File: src/rtl/mem_sequencer_if.sv
// mem_sequencer_if -- request/response bus between a bus master and mem_sequencer.
//
// Signals:
//   req_valid  master -> seq  request present
//   req_ready  seq -> master  sequencer can accept a request
//   req_we     master -> seq  1 = write, 0 = read
//   req_addr   master -> seq  16-bit word address
//   req_wdata  master -> seq  16-bit write data
//   req_be     master -> seq  byte enables {upper, lower}
//   resp_valid seq -> master  one-cycle completion pulse
//   resp_rdata seq -> master  read data, valid with resp_valid after a read
//
// Modports: master (request issuer), slave (mem_sequencer).
interface mem_sequencer_if;
   logic        req_valid;
   logic        req_ready;
   logic        req_we;
   logic [15:0] req_addr;
   logic [15:0] req_wdata;
   logic [1:0]  req_be;
   logic        resp_valid;
   logic [15:0] resp_rdata;

   modport master (
      output req_valid, req_we, req_addr, req_wdata, req_be,
      input  req_ready, resp_valid, resp_rdata
   );

   modport slave (
      input  req_valid, req_we, req_addr, req_wdata, req_be,
      output req_ready, resp_valid, resp_rdata
   );
endinterface

File: src/rtl/mem_sequencer.sv
// mem_sequencer -- single-word read/write sequencer in front of the SRAM
// interface block (MAR/MDR pair with a 16-bit SRAM behind it).
//
// Ports:
//   clock        system clock, rising edge
//   reset_n      asynchronous active-low reset
//   bus          mem_sequencer_if.slave request/response handshake
//   reg_load_ub  load upper byte of selected register (MAR/MDR)
//   reg_load_lb  load lower byte of selected register
//   reg_sel      1 = MAR, 0 = MDR
//   read         capture SRAM data into MDR at this edge
//   write        SRAM write strobe
//   reg_d        register load data
//   reg_q        selected register contents
//
// Parameter WAIT_CYCLES (1..15): SRAM hold cycles before capture / write strobe length.
// Optional macro MEM_SEQ_RMW_EN: partial byte writes become read-modify-write,
// and a write with no byte enabled completes without touching the SRAM.
module mem_sequencer #(
   parameter int unsigned WAIT_CYCLES = 2
) (
   input  logic        clock,
   input  logic        reset_n,
   mem_sequencer_if.slave bus,
   output logic        reg_load_ub,
   output logic        reg_load_lb,
   output logic        reg_sel,
   output logic        read,
   output logic        write,
   output logic [15:0] reg_d,
   input  logic [15:0] reg_q
);

   typedef enum logic [3:0] {
      ST_IDLE, ST_ADDR, ST_DATA, ST_WAIT, ST_READ, ST_LATCH, ST_WRITE, ST_RESP
`ifdef MEM_SEQ_RMW_EN
      , ST_MERGE
`endif
   } state_t;

   localparam logic [3:0] WAIT_LOAD = 4'(WAIT_CYCLES - 1);

   state_t      state, state_n;
   logic [3:0]  cnt, cnt_n;
   logic        we_q;
   logic [15:0] wdata_q;
   logic        accept;
   logic        full_write;

   logic        ready_n, resp_valid_n, load_ub_n, load_lb_n, sel_n, read_n, write_n;
   logic [15:0] reg_d_n;

`ifdef MEM_SEQ_RMW_EN
   logic [1:0]  be_q;
   assign full_write = we_q && (be_q == 2'b11);
`else
   assign full_write = we_q;
`endif

   assign accept = bus.req_valid && bus.req_ready;

   always_comb begin
      state_n = state;
      cnt_n   = cnt;
      case (state)
         ST_IDLE:
            if (accept) begin
`ifdef MEM_SEQ_RMW_EN
               if (bus.req_we && bus.req_be == 2'b00) state_n = ST_RESP;
               else                                   state_n = ST_ADDR;
`else
               state_n = ST_ADDR;
`endif
            end
         ST_ADDR:
            if (full_write) begin
               state_n = ST_DATA;
            end else begin
               state_n = ST_WAIT;
               cnt_n   = WAIT_LOAD;
            end
         ST_DATA: begin
            state_n = ST_WRITE;
            cnt_n   = WAIT_LOAD;
         end
         ST_WAIT:
            if (cnt == 4'd0) state_n = ST_READ;
            else             cnt_n   = cnt - 4'd1;
         ST_READ:
`ifdef MEM_SEQ_RMW_EN
            // A write reaching READ is a partial write: merge the new lane into MDR.
            if (we_q) state_n = ST_MERGE;
            else      state_n = ST_LATCH;
         ST_MERGE: begin
            state_n = ST_WRITE;
            cnt_n   = WAIT_LOAD;
         end
`else
            state_n = ST_LATCH;
`endif
         ST_LATCH: state_n = ST_RESP;
         ST_WRITE:
            if (cnt == 4'd0) state_n = ST_RESP;
            else             cnt_n   = cnt - 4'd1;
         ST_RESP:  state_n = ST_IDLE;
         default:  state_n = ST_IDLE;
      endcase
   end

   // Outputs are decoded from the next state and registered, so every output
   // is a flop whose value matches the state it is present in.
   always_comb begin
      ready_n      = 1'b0;
      resp_valid_n = 1'b0;
      load_ub_n    = 1'b0;
      load_lb_n    = 1'b0;
      sel_n        = 1'b0;
      read_n       = 1'b0;
      write_n      = 1'b0;
      reg_d_n      = '0;
      case (state_n)
         ST_IDLE: ready_n = 1'b1;
         ST_ADDR: begin
            // ADDR is only entered from the accept edge, so the address comes straight from the bus.
            sel_n     = 1'b1;
            load_ub_n = 1'b1;
            load_lb_n = 1'b1;
            reg_d_n   = bus.req_addr;
         end
         ST_DATA: begin
            load_ub_n = 1'b1;
            load_lb_n = 1'b1;
            reg_d_n   = wdata_q;
         end
`ifdef MEM_SEQ_RMW_EN
         ST_MERGE: begin
            load_ub_n = be_q[1];
            load_lb_n = be_q[0];
            reg_d_n   = wdata_q;
         end
`endif
         ST_READ:  read_n       = 1'b1;
         ST_WRITE: write_n      = 1'b1;
         ST_RESP:  resp_valid_n = 1'b1;
         default: ;
      endcase
   end

   always_ff @(posedge clock or negedge reset_n) begin
      if (!reset_n) begin
         state          <= ST_IDLE;
         cnt            <= '0;
         we_q           <= 1'b0;
         wdata_q        <= '0;
`ifdef MEM_SEQ_RMW_EN
         be_q           <= '0;
`endif
         bus.req_ready  <= 1'b0;
         bus.resp_valid <= 1'b0;
         bus.resp_rdata <= '0;
         reg_load_ub    <= 1'b0;
         reg_load_lb    <= 1'b0;
         reg_sel        <= 1'b0;
         read           <= 1'b0;
         write          <= 1'b0;
         reg_d          <= '0;
      end else begin
         state          <= state_n;
         cnt            <= cnt_n;
         if (state == ST_IDLE && accept) begin
            we_q    <= bus.req_we;
            wdata_q <= bus.req_wdata;
`ifdef MEM_SEQ_RMW_EN
            be_q    <= bus.req_be;
`endif
         end
         if (state == ST_LATCH) bus.resp_rdata <= reg_q;
         bus.req_ready  <= ready_n;
         bus.resp_valid <= resp_valid_n;
         reg_load_ub    <= load_ub_n;
         reg_load_lb    <= load_lb_n;
         reg_sel        <= sel_n;
         read           <= read_n;
         write          <= write_n;
         reg_d          <= reg_d_n;
      end
   end

endmodule

File: src/flat_wrapper.sv
// flat-port wrapper written by rule: the top's interface ports become plain ports
module mem_sequencer_flat 
#(
   parameter int unsigned WAIT_CYCLES = 2
)
  (clock, reset_n, reg_load_ub, reg_load_lb, reg_sel, read, write, reg_d, reg_q, bus_req_valid, bus_req_we, bus_req_addr, bus_req_wdata, bus_req_be, bus_req_ready, bus_resp_valid, bus_resp_rdata);
  mem_sequencer_if bus_i ();
  input  logic clock;
  input  logic reset_n;
  output logic reg_load_ub;
  output logic reg_load_lb;
  output logic reg_sel;
  output logic read;
  output logic write;
  output logic [15:0] reg_d;
  input  logic [15:0] reg_q;
  input wire logic [$bits(bus_i.req_valid)-1:0] bus_req_valid;
  input wire logic [$bits(bus_i.req_we)-1:0] bus_req_we;
  input wire logic [$bits(bus_i.req_addr)-1:0] bus_req_addr;
  input wire logic [$bits(bus_i.req_wdata)-1:0] bus_req_wdata;
  input wire logic [$bits(bus_i.req_be)-1:0] bus_req_be;
  output wire logic [$bits(bus_i.req_ready)-1:0] bus_req_ready;
  output wire logic [$bits(bus_i.resp_valid)-1:0] bus_resp_valid;
  output wire logic [$bits(bus_i.resp_rdata)-1:0] bus_resp_rdata;
  assign bus_i.req_valid = bus_req_valid;
  assign bus_i.req_we = bus_req_we;
  assign bus_i.req_addr = bus_req_addr;
  assign bus_i.req_wdata = bus_req_wdata;
  assign bus_i.req_be = bus_req_be;
  assign bus_req_ready = bus_i.req_ready;
  assign bus_resp_valid = bus_i.resp_valid;
  assign bus_resp_rdata = bus_i.resp_rdata;
  mem_sequencer #(.WAIT_CYCLES(WAIT_CYCLES)) u_core (.clock(clock), .reset_n(reset_n), .bus(bus_i), .reg_load_ub(reg_load_ub), .reg_load_lb(reg_load_lb), .reg_sel(reg_sel), .read(read), .write(write), .reg_d(reg_d), .reg_q(reg_q));
endmodule
File: config.mk
export PLATFORM = asap7
export DESIGN_NAME = mem_sequencer_flat
export DESIGN_NICKNAME = d
export VERILOG_FILES = /design/src/rtl/mem_sequencer_if.sv /design/src/rtl/mem_sequencer.sv /design/src/flat_wrapper.sv
export SDC_FILE = /design/constraint.sdc
export NUM_CORES = 1
export LEC_CHECK = 0
export BUFFER_PORTS_ARGS = -buffer_cell BUFx2_ASAP7_75t_R
export CAP_MARGIN = 30
export CORE_MARGIN = 1.2
export CORE_UTILIZATION = 40
export CORNER = BC
export DETAILED_ROUTE_END_ITERATION = 16
export PLACE_DENSITY = 0.79
export SLEW_MARGIN = 20
export SYNTH_ARGS = -nofsm -noshare
export SYNTH_HDL_FRONTEND = slang
export SYNTH_SLANG_ARGS = --single-unit
File: constraint.sdc
# times in ps, capacitances in fF
create_clock -name clock -period 150 [get_ports clock]
set_input_delay 7.5 -clock clock [delete_from_list [all_inputs] [get_ports clock]]
set_output_delay 7.5 -clock clock [all_outputs]
set_load 3 [all_outputs]
Yosys cells after proc, flatten, opt, wreduce, memory -nomap -nowiden --
Index checks and enable logic that the tools add are counted.
Storage, ports and cells: word-level logic and storage cells 50, flip-flop bits (word level) 63, memory bits (writable) 0, output and inout bits 39, input bits 54, memories kept 0, bits in latches 0, bits in read-only memories 0
Cells by class: reduce and logical (&&, ||, !) cells 9, mux-type cells 15, $lt $le $gt $ge 0, equal/unequal tests 13, multiply operators 0, shift-type cells 0, $add $sub $neg 1, bitwise logic cells 0, divide/modulo/power cells 0
Operators with widths (count):
- 16-bit one-hot mux with 2 select lines | 1
- 4-bit one-hot mux with 7 select lines | 1
- 4-bit by 3-bit equality test with 1-bit output, second input constant | 6
- 4-bit two-way mux | 5
- 4-bit by 2-bit equality test with 1-bit output, second input constant | 3
- 4-bit logical NOT | 3
- 4-bit one-hot mux with 3 select lines | 1
- 4-bit by 1-bit equality test with 1-bit output, second input constant | 2
- 1-bit two-way mux | 7
- 2-bit != test, second input constant | 2
- 2-bit OR reduction | 2
- 4-bit by 1-bit subtractor with 4-bit output, second input constant | 1
- 3-bit AND reduction | 1
- 3-bit nonzero test | 1
- 1-bit logical AND | 2

Depth between registers and ports, before layout --
Gate-level depths: netlist of run 1.
depth after elaboration 6, mapped depth 5, gate-level depth less buffers 4

Worst setup path after synthesis of run 1 --
OpenSTA, ideal clock, no wires.
path kind register to register, from register u_core.state[0], to register u_core.reg_load_ub, data required time 135.4 ps, stages on the path, launching flop included 5, path slack -9.5 ps, path buffers 2, library setup time 14.6 ps, arrival time 144.9 ps, cells stage by stage DFFASRHQNx1 > BUFx3 > AND5x2 > BUFx2 > OR2x2
On the way: cells in the longest elaborated chain, start to end 5, elaborated cells on any way between the ends 15
Ends and longest elaborated chain:
- from (decl) | RTL line mem_sequencer.sv:43 | state_t state, state_n;
- from (signal assigned) | RTL line mem_sequencer.sv:168 | state <= state_n;
- 4-bit by 3-bit equality test with 1-bit output, or another cell as far along | RTL line mem_sequencer.sv:65 | case (state)
- 4-bit one-hot mux with 7 select lines * | RTL line mem_sequencer.sv:65
- 4-bit by 1-bit equality test with 1-bit output / 4-bit by 2-bit equality test with 1-bit output (equally long branches)
- 2-bit OR reduction (no source line) *
- 1-bit two-way mux *
- named net u_core.load_lb_n | RTL line mem_sequencer.sv:50 | logic ready_n, resp_valid_n, load_ub_n, load_lb_n, sel_n, read_n, write_n;
- to (signal assigned) | RTL line mem_sequencer.sv:180 | reg_load_ub <= load_ub_n;
- to (decl) | RTL line mem_sequencer.sv:25 | output logic reg_load_ub,
Mark *: on every way through the listed nets, which the timed path passes. The rest lies on a longest branch. A chain may end at the register's enable or synchronous reset.

Worst setup path in the final report of run 1 --
from register u_core.state[0], to register u_core.cnt[2]
On the way: cells in the longest elaborated chain, start to end 4, elaborated cells on any way between the ends 10
Ends and longest elaborated chain:
- 4-bit by 2-bit equality test with 1-bit output / 4-bit by 3-bit equality test with 1-bit output (equally long branches) | RTL line mem_sequencer.sv:65
- 2-bit OR reduction (no source line)
- 2-bit != test (no source line) / 3-bit nonzero test (equally long branches)
- 3-bit AND reduction (no source line)
- to (signal assigned) | RTL line mem_sequencer.sv:169 | cnt <= cnt_n;
- to (decl) | RTL line mem_sequencer.sv:44 | logic [3:0] cnt, cnt_n;
Several ways; a longest one is shown, not always the timed one.

==> flow_summary_export.csv, run 1 <==
group,metric,value,unit
layout,leading_cell_type_in_the_layout_fill_and_taps_excluded,"BUFx2_ASAP7_75t_R",
timing,final_worst_path_period_share,106.6,%
route,wirelength,1055,µm
layout,post-route-cell-area,64.55,µm²
critical_path,buffers_plus_inverters_on_the_worst_setup_path,0,
critical_path,critical_path.max_fanout,6,
clocking,cts_tree,"built",
global_routing,global_route.usage.m4,3.014,%
place,placed_instance_area,51.86,µm²
outcome,violations,"setup timing",
timing,slew_headroom,78.28,%
synthesis,synth.lib_cells_used.distinct,25,
synthesis,synthSimpleGateAreaFrac,12.65,%
timing,unrepaired_setup_endpoints_after_global_routing,"yes",
synthesis,synth_comb_area_leader,"compound AO/OA/AOI/OAI gates",
timing,hold_violations,0,
critical_path,critPathLaunchType,"register",
critical_path,cp_data_arrival_time,192,ps
die,initial_utilization,41.39,%
critical_path,crit_path_max_incr_delay,59,ps
layout,layout-drive-gt1-share,50.17,%
route,mean_routed_wirelength_per_cell,1.628,µm
route,drc,0,
synthesis,post-synth-top-area-fraction,58.79,%
pwr,vdd.ir_drop.worst,0.01381,V
global_routing,grt_remaining_overflow,0,
critical_path,worst-r2r-setup-slack,-10,ps
die,placement_rows,36,
global_routing,globalRoute.busiestLayer,"M3",
clocking,clk_root_buf,"BUFx2_ASAP7_75t_R",
die,coreArea,96.58,µm²
layout,antenna_diode_count,0,
synthesis,yosys.area.top_type,"DFFASRHQNx1_ASAP7_75t_R",
critical_path,cpLargestDelayFamily,"flip-flops",
global_routing,grt_max_degree,28,
die,die_w,12.40,µm
clocking,clk_path_buf_depth,2,
route,detail_route.first_pass.iterations,4,
timing,finalClockSkew,3.431,ps
global_routing,track_usage,7.880,%
global_routing,wire_length_of_the_first_global_routing_pass,1555,µm
synthesis,synth.avg_cell_area,0.1520,µm²
clocking,clkLatencyLatePin,45,ps
timing,crit_path_setup_slack_layout,-9.906,ps
timing,maxClockFrequency,6.254,GHz
synthesis,combined_area_of_all_synthesized_cells,39.98,µm²
die,die-area,153.7,µm²
global_routing,m3_usage,17.13,%
timing,setup_violations,49,
synthesis,synth_seq_area_share,58.79,%
critical_path,timing.setup.critical_path_class,"register to register",
critical_path,timing.critical_path.cells,"XOR2x2 -> AND2x4 -> AND3x1 -> AO32x1",
clocking,cts_num_sinks,62,
place,count_of_buffers_from_port_buffering,90,
place,gp_congestion,0.5743,
synthesis,ys_ff_latch,62,
route,route.antenna.remaining_nets,0,
synthesis,synth-compound-area-share,17.14,%
synthesis,main_flop_type_after_synthesis,"DFFASRHQNx1_ASAP7_75t_R",
min_path,hold_path_class,"primary input to register",
critical_path,timing.critical_path.required,182,ps
critical_path,crit_path_top_delay_cell,"DFFASRHQNx1_ASAP7_75t_R",
pwr,power_per_cell_area,43310,nW/µm²
synthesis,ys.warnings.count,1,
route,drt_iter0_markers,61,
global_routing,number_of_global_route_vias_before_repair,3414,
clocking,cts.reportedPaths.clkPinSlew,24,ps
route,viasPerCell,5.616,
pwr,design_power_total,2.795,mW
pwr,p_leak,31.34,nW
layout,final_cell_mix,"BUFx2_ASAP7_75t_R (235), DFFASRHQNx1_ASAP7_75t_R (62), TIEHIx1_ASAP7_75t_R (62)",
die,die_h,12.40,µm
synthesis,synth.top_cells.by_area,"DFFASRHQNx1_ASAP7_75t_R (59%), AO21x1_ASAP7_75t_R (7.9%), INVx1_ASAP7_75t_R (6.6%)",
layout,nets,626,
outcome,status,"finished with violations",
run,cap_violations,0,
synthesis,synthCells,263,
layout,synthToLayoutAreaGrowth,61.45,%
timing,slew_violations,0,
clocking,cts.htree.levels,3,
synthesis,synth-xor-area-share,1.204,%
route,via_count,3639,
timing,tightestPinTransition,69.50,ps
global_routing,m2_usage,15.56,%
place,dpl.hpwl,605.7,µm
timing,fin_crit,159.9,ps
synthesis,synth_async_sr_flop_share,100.0,%
synthesis,synth_adder_area_share,0,%
clocking,cts_buffers,9,
timing,timing.setup.tns,-181.6,ps
critical_path,setup.worst_path.end_class,"register",
die,pin_count,93,
final timing paths:
kind / startpoint / end / depth (start not counted)
worst max-delay path: u_core.state[0] / u_core.cnt[2] / 4
worst min-delay path: bus_req_valid / u_core.reg_d[3] / 3
worst max register to register: u_core.state[0] / u_core.cnt[2] / 4
worst min register to register: u_core.full_write / u_core.full_write / 1
max in group asynchronous: reset_n / u_core.wdata_q[13] / 5
min in group asynchronous: reset_n / u_core.bus.resp_rdata[15] / 5
kinds of logic after synthesis:
kind of cell	count (synthesis)
AOI/OAI and AO/OA	66
xor gates and xnor gates	3
buffers and inverters	76
DFF	62
other	1
and+or+nand+nor	55
synthesized netlist by cell type (all sizes together) (2+ instances only):
cell type   n
DFFASRHQN  62
AND4        2
INV        62
AO32        2
AND3       19
BUF        14
NAND2       8
NOR2       16
AO22       17
OR3         2
XOR2        3
OA21        5
AO21       36
AOI21       2
OA211       2
AND2        5
area by class of cell:
cell class                      count  area [µm²]
Sequential cell                    62       23.50
Fill cell                         426       32.03
Inverter                           62       2.770
Clock buffer                       12       1.079
Timing Repair Buffer              251       19.49
Tie cell                           62       2.712
Multi-Input combinational cell    124       12.66
Tap cell                           72       2.100
Clock inverter                      3      0.2333
worst reg2reg max path, stage by stage (launching register included):
cell and delay (ps):
DFFASRHQNx1_ASAP7_75t_R 59, XOR2x2_ASAP7_75t_R 33, AND2x4_ASAP7_75t_R 17, AND3x1_ASAP7_75t_R 21, AO32x1_ASAP7_75t_R 18
timing repair:
item	CTS	global route
pin swaps	6	2
setup buffers	3	5
resized for setup	14	2
cloned	1	0
setup endpoints to repair	37	56
endpoints found under the hold margin	69	33
hold buffers	102	33
layer usage:
layer	up-vias	part of all wire [%]	wire, µm
M3	299	53	558
M4	49	12	125
M2	1897	31	329
M5	2	3.9	41
M6	2	0.095	1
M7	-	0	0
M1	1390	-	-
state kept, by name (all words and copies together), names as in the netlist:
register and cells:
u_core.bus.req_ready 1, u_core.bus.resp_rdata 16, u_core.bus.resp_valid 1, u_core.cnt 4, u_core.full_write 1, u_core.read 1, u_core.reg_d 16, u_core.reg_load_ub 1
u_core.reg_sel 1, u_core.state 3, u_core.wdata_q 16, u_core.write 1
report_power, final:
part | switching (mW) | internal [mW] | total [mW]
sequential | 0.142 | 0.857 | 1.00
clock | 0.224 | 0.158 | 0.383
combinational | 0.667 | 0.745 | 1.41
per-stage QoR:
step | hold slack, ps | utilization (%) | worst slack [ps] | std cells
after floorplan | -9.404 | - | -7.086 | 324
after global placement | 19.04 | 53.70 | -4.695 | 489
after detailed placement | 18.97 | 53.70 | -6.145 | 489
after CTS | -5.361 | 63.83 | -7.873 | 610
after global routing | 3.406 | 66.83 | -13.06 | 648
final | 5.032 | 66.83 | -9.906 | 648
No activity file was read; power rests on OpenSTA's default activity.
==> run 2, diff against run 1 <==
- MAX_ROUTING_LAYER: unset -> M5
- RECOVER_POWER: unset -> 50
==> run 2 against run 1 <==
- cell count up 0.15%
- power up 0.97%
- design area grew 0.14%
- die area stayed put
- clock power increased by 4%
- via count rose by 0.99%
- critical endpoint unchanged
- critical path type unchanged
- sequential share of layout area hardly changed
- the run still ends with setup timing unresolved
- first-iteration DRC count increased by 1.6%
- critical path depth did not move
- routed wire length rose by 0.76%
==> flow_summary_export.csv, run 2 (synthesis gave the netlist of run 1 again) <==
group,metric,value,unit
outcome,status,"finished with violations",
outcome,violations,"setup timing",
timing,final_worst_path_period_share,105.6,%
route,detail_route.first_pass.iterations,4,
clocking,clk_path_buf_depth,2,
layout,nets,627,
clocking,cts.reportedPaths.clkPinSlew,23,ps
route,drc,0,
min_path,worstHoldEndpoint,"u_core.bus.resp_rdata[13]",
critical_path,worstRegToRegCells,4,
pwr,comb_power_share,50.5,%
timing,crit_path_setup_slack_layout,-8.451,ps
clocking,cts.htree.levels,3,
layout,synthToLayoutAreaGrowth,61.67,%
route,m3_wirelength,559,µm
route,viasPerCell,5.663,
clocking,clkLatencyLatePin,45,ps
timing,slew_headroom,72.80,%
pwr,power_per_cell_area,43670,nW/µm²
min_path,hold_path_class,"primary input to register",
layout,final_cell_mix,"BUFx2_ASAP7_75t_R (237), DFFASRHQNx1_ASAP7_75t_R (62), TIEHIx1_ASAP7_75t_R (62)",
die,initial_utilization,41.39,%
layout,layout-drive-gt1-share,50.78,%
timing,final.hold.worst_slack,5.125,ps
timing,finalClockSkew,3.802,ps
layout,leading_cell_type_in_the_layout_fill_and_taps_excluded,"BUFx2_ASAP7_75t_R",
global_routing,grt_remaining_overflow,0,
global_routing,track_usage,10.31,%
critical_path,cpLargestDelayFamily,"flip-flops",
timing,setup_violations,45,
die,die_w,12.40,µm
die,pin_count,93,
timing,hold_violations,0,
timing,fin_crit,158.5,ps
place,placed_cells,489,
critical_path,crit_path_max_incr_delay,59,ps
critical_path,timing.critical_path.cells,"XOR2x2 -> AND2x4 -> AND3x1 -> AO32x1",
route,drt_iter0_markers,62,
route,via_count,3675,
timing,tightestPinTransition,87.04,ps
critical_path,critical_path.reg2reg.startpoint,"u_core.state[0]",
die,die_h,12.40,µm
layout,fin_cells,649,
clocking,clk_root_buf,"BUFx2_ASAP7_75t_R",
pwr,power.share.clock,14.1,%
min_path,hold_depth,5,
place,dpl.hpwl,598.3,µm
critical_path,setup.worst_path.end_class,"register",
pwr,p_sw,1.037,mW
run,cap_violations,0,
route,wirelength,1063,µm
critical_path,critPathLaunchType,"register",
route,route.antenna.remaining_nets,0,
pwr,switching_share,36.74,%
route,mean_routed_wirelength_per_cell,1.638,µm
critical_path,timing.setup.critical_path_class,"register to register",
global_routing,wire_length_of_the_first_global_routing_pass,1564,µm
die,placement_rows,36,
critical_path,buffers_plus_inverters_on_the_worst_setup_path,0,
route,top_layer,"M5",
layout,antenna_diode_count,0,
place,count_of_buffers_from_port_buffering,90,
timing,maxClockFrequency,6.311,GHz
layout,largestRegisters,"u_core.bus.resp_rdata x16, u_core.reg_d x16, u_core.wdata_q x16",
clocking,cts_num_sinks,62,
die,die-area,153.7,µm²
timing,unrepaired_setup_endpoints_after_global_routing,"yes",
critical_path,cp_data_arrival_time,190,ps
critical_path,worst-r2r-setup-slack,-8,ps
pwr,cellInternalPower,1.785,mW
place,gp_congestion,0.6378,
critical_path,critical_path.max_fanout,6,
route,wl_m2,336,µm
route,detailroute.wirelength.m4,122,µm
critical_path,timing.critical_path.required,181,ps
pwr,p_leak,31.49,nW
critical_path,timing.rr.end,"u_core.cnt[2]",
critical_path,crit_path_top_delay_cell,"DFFASRHQNx1_ASAP7_75t_R",
pwr,vdd.ir_drop.worst,0.01464,V
clocking,cts_tree,"built",
min_path,min-delay-start,"reg_q[13]",
pwr,share_seq_of_total_power,35.4,%
global_routing,grt_max_degree,28,
global_routing,number_of_global_route_vias_before_repair,3369,
timing,slew_violations,0,
die,coreArea,96.58,µm²
clocking,cts_buffers,9,
## run 2: how the worst max path moves through the flow
stage,start,end,slack [ps],cells past startpoint
after floorplan,u_core.state[0],u_core.wdata_q[0],-7,5
after global placement,u_core.state[0],u_core.bus.resp_rdata[11],-5,4
after detailed placement,u_core.state[0],u_core.bus.resp_rdata[3],-7,4
after CTS,u_core.state[0],u_core.cnt[2],-8,4
after global routing,u_core.state[0],u_core.cnt[2],-11,4
final,u_core.state[0],u_core.cnt[2],-8,4
## run 2: final cells by class
cell class	instances	area, µm²
clock inverters	3	0.2187
well taps	72	2.100
flip-flops and latches	62	23.50
clock buffers	12	1.137
fillers	433	31.94
tie cells	62	2.712
multi-input cells	124	12.70
inverters	62	2.770
repair buffers	252	19.49
## run 2: layer usage
metal  GRT usage [%]  up-vias
M1                 -     1392
M3             16.78      284
M4             3.092       53
M6                 -        0
M2             16.43     1946
M7                 -        -
M5             2.297        0
## run 2: repair_timing
item                                   4_1_cts  5_1_grt
pin swaps                                    4        1
gates resized for setup                     16        3
endpoints found under the hold margin       69       32
setup endpoints to repair                   37       54
setup buffers                                5        5
hold buffers                               103       32
cloned                                       1        0
## run 2: stage by stage
stage | utilization [%] | setup slack, ps | instance area [µm²] | power (mW) | setup TNS [ps]
floorplan | - | -7.086 | 43.01 | 1.925 | -240.5
global placement | 53.70 | -4.734 | 51.86 | 2.181 | -74.23
detailed placement | 53.70 | -7.233 | 51.86 | 2.201 | -148.0
CTS | 64.16 | -8.151 | 61.97 | 2.739 | -94.69
global route | 66.92 | -10.98 | 64.63 | 2.912 | -304.4
finish | 66.92 | -8.451 | 64.63 | 2.822 | -156.0
## run 2: power by group through the flow
stage / registers [mW] / clock network, mW / logic [mW]
3_3_place_gp: 1.00 / 0 / 1.18
5_1_grt: 1.01 / 0.418 / 1.48
6_report: 0.998 / 0.398 / 1.43
2_1_floorplan: 0.993 / 0 / 0.932
3_5_place_dp: 1.01 / 0 / 1.19
4_1_cts: 0.993 / 0.397 / 1.35
## run 2: worst register-to-register path, delay by kind of cell, from the launching register on
kind	cells	stage delay, ps
flip-flops	1	59
AND/OR/NAND/NOR	2	37
XOR/XNOR	1	31
AO/OA/AOI/OAI	1	19
==> run 3, diff against run 2 <==
- ABC_AREA: unset -> 1
- PLACE_DENSITY: 0.79 -> unset
- PLACE_DENSITY_LB_ADDON: unset -> 0.2
==> run 3 against run 2 <==
- critical path depth increased by 2
- global-route usage decreased by 0.49 points
- non-clock buffer count increased by 27
- the run still ends with setup timing unresolved
- cell count increased by 8.5%
- hold slack improved by 1.1 ps
- die area increased by 5.9%
- critical endpoint is now u_core.wdata_q[12]
- highest routed layer unchanged
- design area increased by 8.7%
- maximum frequency decreased by 7.3%
- synthesized area increased by 7.3%
==> flow_summary_export.csv, run 3 <==
group,metric,value,unit
outcome,status,"finished with violations",
outcome,violations,"setup timing",
route,detail_route.first_pass.iterations,4,
timing,crit_path_setup_slack_layout,-20.96,ps
critical_path,cp_data_arrival_time,202,ps
synthesis,main_flop_type_after_synthesis,"DFFASRHQNx1_ASAP7_75t_R",
route,route.antenna.remaining_nets,0,
timing,unrepaired_setup_endpoints_after_global_routing,"yes",
layout,nets,679,
global_routing,wire_length_of_the_first_global_routing_pass,1615,µm
timing,tightestPinTransition,83.25,ps
synthesis,combined_area_of_all_synthesized_cells,42.89,µm²
route,wl_m2,365,µm
timing,finalClockSkew,3.841,ps
critical_path,cp.depth,6,
clocking,cts_buffers,9,
layout,leading_cell_type_in_the_layout_fill_and_taps_excluded,"BUFx2_ASAP7_75t_R",
critical_path,timing.critical_path.mode_cell,"BUFx6f_ASAP7_75t_R",
route,drt_iter0_markers,81,
route,m3_wirelength,539,µm
run,cap_violations,0,
pwr,power_per_cell_area,48730,nW/µm²
global_routing,global_route.usage.m4,1.862,%
layout,final_cell_mix,"BUFx2_ASAP7_75t_R (257), INVx1_ASAP7_75t_R (62), DFFASRHQNx1_ASAP7_75t_R (62), TIEHIx1_ASAP7_75t_R (62), NOR2x1_ASAP7_75t_R (46)",
global_routing,grt_remaining_overflow,0,
global_routing,number_of_global_route_vias_before_repair,3630,
timing,final_worst_path_period_share,114.0,%
global_routing,track_usage,9.826,%
min_path,hold_depth,5,
critical_path,critical_path.reg2reg.startpoint,"u_core.state[1]",
synthesis,synth.lib_cells_used.distinct,24,
critical_path,critPathLaunchType,"register",
clocking,cts_tree,"built",
route,viasPerCell,5.331,
clocking,clk_path_buf_depth,2,
die,placement_rows,37,
die,coreArea,102.5,µm²
layout,antenna_diode_count,0,
route,wirelength,1038,µm
synthesis,synth.top_cells.by_area,"DFFASRHQNx1_ASAP7_75t_R (55%), NOR2x1_ASAP7_75t_R (9.6%), AO21x1_ASAP7_75t_R (7.3%)",
timing,timing.setup.tns,-872.9,ps
timing,fin_crit,171.0,ps
die,pin_count,93,
global_routing,globalRoute.busiestLayer,"M3",
critical_path,crit_path_top_delay_cell,"DFFASRHQNx1_ASAP7_75t_R",
place,placed_cells,528,
layout,largestRegisters,"u_core.bus.resp_rdata x16, u_core.reg_d x16, u_core.wdata_q x16",
timing,slew_headroom,73.98,%
clocking,cts_num_sinks,62,
place,dpl.hpwl,643.7,µm
critical_path,crit_path_start,"u_core.state[1]",
critical_path,timing.setup.critical_path_class,"register to register",
synthesis,ys.warnings.count,1,
place,count_of_buffers_from_port_buffering,90,
layout,fin_cells,704,
layout,layout-drive-gt1-share,51.11,%
global_routing,m3_usage,16.13,%
timing,slew_violations,0,
place,gp_congestion,0.5593,
layout,finish.utilization,68.56,%
die,die-area,162.7,µm²
die,die_h,12.76,µm
synthesis,ys_ff_latch,62,
critical_path,critical_path.max_fanout,17,
critical_path,crit_path_max_incr_delay,45,ps
timing,setup_violations,58,
synthesis,post-synth-top-area-fraction,54.79,%
critical_path,setup.worst_path.end_class,"register",
clocking,cts.reportedPaths.clkPinSlew,25,ps
critical_path,worst-r2r-setup-slack,-21,ps
clocking,cts.htree.levels,3,
critical_path,worstRegToRegCells,6,
timing,maxClockFrequency,5.849,GHz
route,detailroute.wirelength.m4,75,µm
synthesis,synthCells,287,
global_routing,grt_max_degree,24,
timing,hold_violations,0,
clocking,clk_root_buf,"BUFx2_ASAP7_75t_R",
synthesis,synth.avg_cell_area,0.1495,µm²
pwr,p_leak,35.12,nW
pwr,vdd.ir_drop.worst,0.01875,V
critical_path,buffers_plus_inverters_on_the_worst_setup_path,2,
critical_path,timing.critical_path.cells,"BUFx6f -> NAND3x1 -> NOR2x2 -> BUFx6f -> NOR2x1 -> AO21x1",
place,detailedPlace.worstSlack,-18.60,ps
min_path,hold_path_class,"primary input to register",
synthesis,yosys.area.top_type,"DFFASRHQNx1_ASAP7_75t_R",
die,initial_utilization,41.85,%
synthesis,synth.top_cells.by_count,"DFFASRHQNx1_ASAP7_75t_R (62), INVx1_ASAP7_75t_R (62), NOR2x1_ASAP7_75t_R (47), AO21x1_ASAP7_75t_R (36), AO32x1_ASAP7_75t_R (16)",
critical_path,timing.critical_path.required,181,ps
layout,synthToLayoutAreaGrowth,63.84,%
route,drc,0,
route,via_count,3753,
critical_path,cpLargestDelayFamily,"simple AND/OR/NAND/NOR gates",
route,mean_routed_wirelength_per_cell,1.474,µm
die,die_w,12.76,µm
synthesis,synth_async_sr_flop_share,100.0,%
clocking,clkLatencyLatePin,45,ps
global_routing,m2_usage,15.30,%
min_path,min-delay-start,"bus_req_addr[8]",
synthesis,synth_seq_area_share,54.79,%
run 3: cell families (layout without fill, tap and decap cells):
group / after synthesis / count (layout) / synth area share, %
buffers and inverters: 81 / 362 / 10.47
and+or+nand+nor: 78 / 79 / 19.24
AOI/OAI and AO/OA: 63 / 63 / 14.65
DFF: 62 / 62 / 54.79
xor gates and xnor gates: 2 / 2 / 0.7478
other: 1 / 62 / 0.1020
run 3: final timing paths:
path | to
setup / recovery | u_core.wdata_q[12]
min in group asynchronous | u_core.bus.resp_rdata[1]
max in group asynchronous | u_core.reg_d[11]
hold reg to reg | u_core.reg_d[5]
hold / removal | u_core.reg_d[8]
setup reg to reg | u_core.wdata_q[12]
run 3: stage by stage:
stage / cell area, µm² / power (mW) / hold WS [ps]
floorplan: 45.94 / 2.386 / -9.404
global placement: 56.38 / 2.787 / 18.04
detailed placement: 56.38 / 2.804 / 18.29
CTS: 66.62 / 3.360 / -6.059
global route: 70.28 / 3.552 / 2.847
finish: 70.28 / 3.424 / 6.207
run 3: repair_timing:
item / in CTS / in global routing
cloned: 2 / 3
gates resized for setup: 3 / 9
hold endpoints to repair: 67 / 41
hold buffers: 110 / 41
pin swaps: 7 / 4
setup endpoints to repair: 58 / 60
setup buffers: 1 / 3
run 3: cell type report:
cell class              count  area [µm²]
tie cells                  62       2.712
flip-flops and latches     62       23.50
multi-input cells         144       15.31
inverters                  67       3.091
clock buffers              15       1.575
clock inverters             1      0.1021
repair buffers            279       21.83
fillers                   503       32.22
well taps                  74       2.158
run 3: worst register-to-register path, delay by kind of cell (launching register included):
kind | cells | stage delay (ps)
simple gates | 3 | 57
compound gates | 1 | 12
buf+inv | 2 | 44
flops | 1 | 45
run 3: power breakdown:
part | internal, mW | switching (mW) | leakage (nW) | total, mW
combinational | 0.898 | 0.995 | 27.0 | 1.89
sequential | 0.900 | 0.162 | 6.87 | 1.06
clock | 0.244 | 0.225 | 1.29 | 0.469
total | 2.04 | 1.38 | 35.1 | 3.42
run 3: metal layers:
metal	vias to the layer above	part of all wire, %
M1	1500	-
M2	1972	35
M3	214	52
M4	67	7.2
M5	0	5.6
M6	0	0
M7	-	0
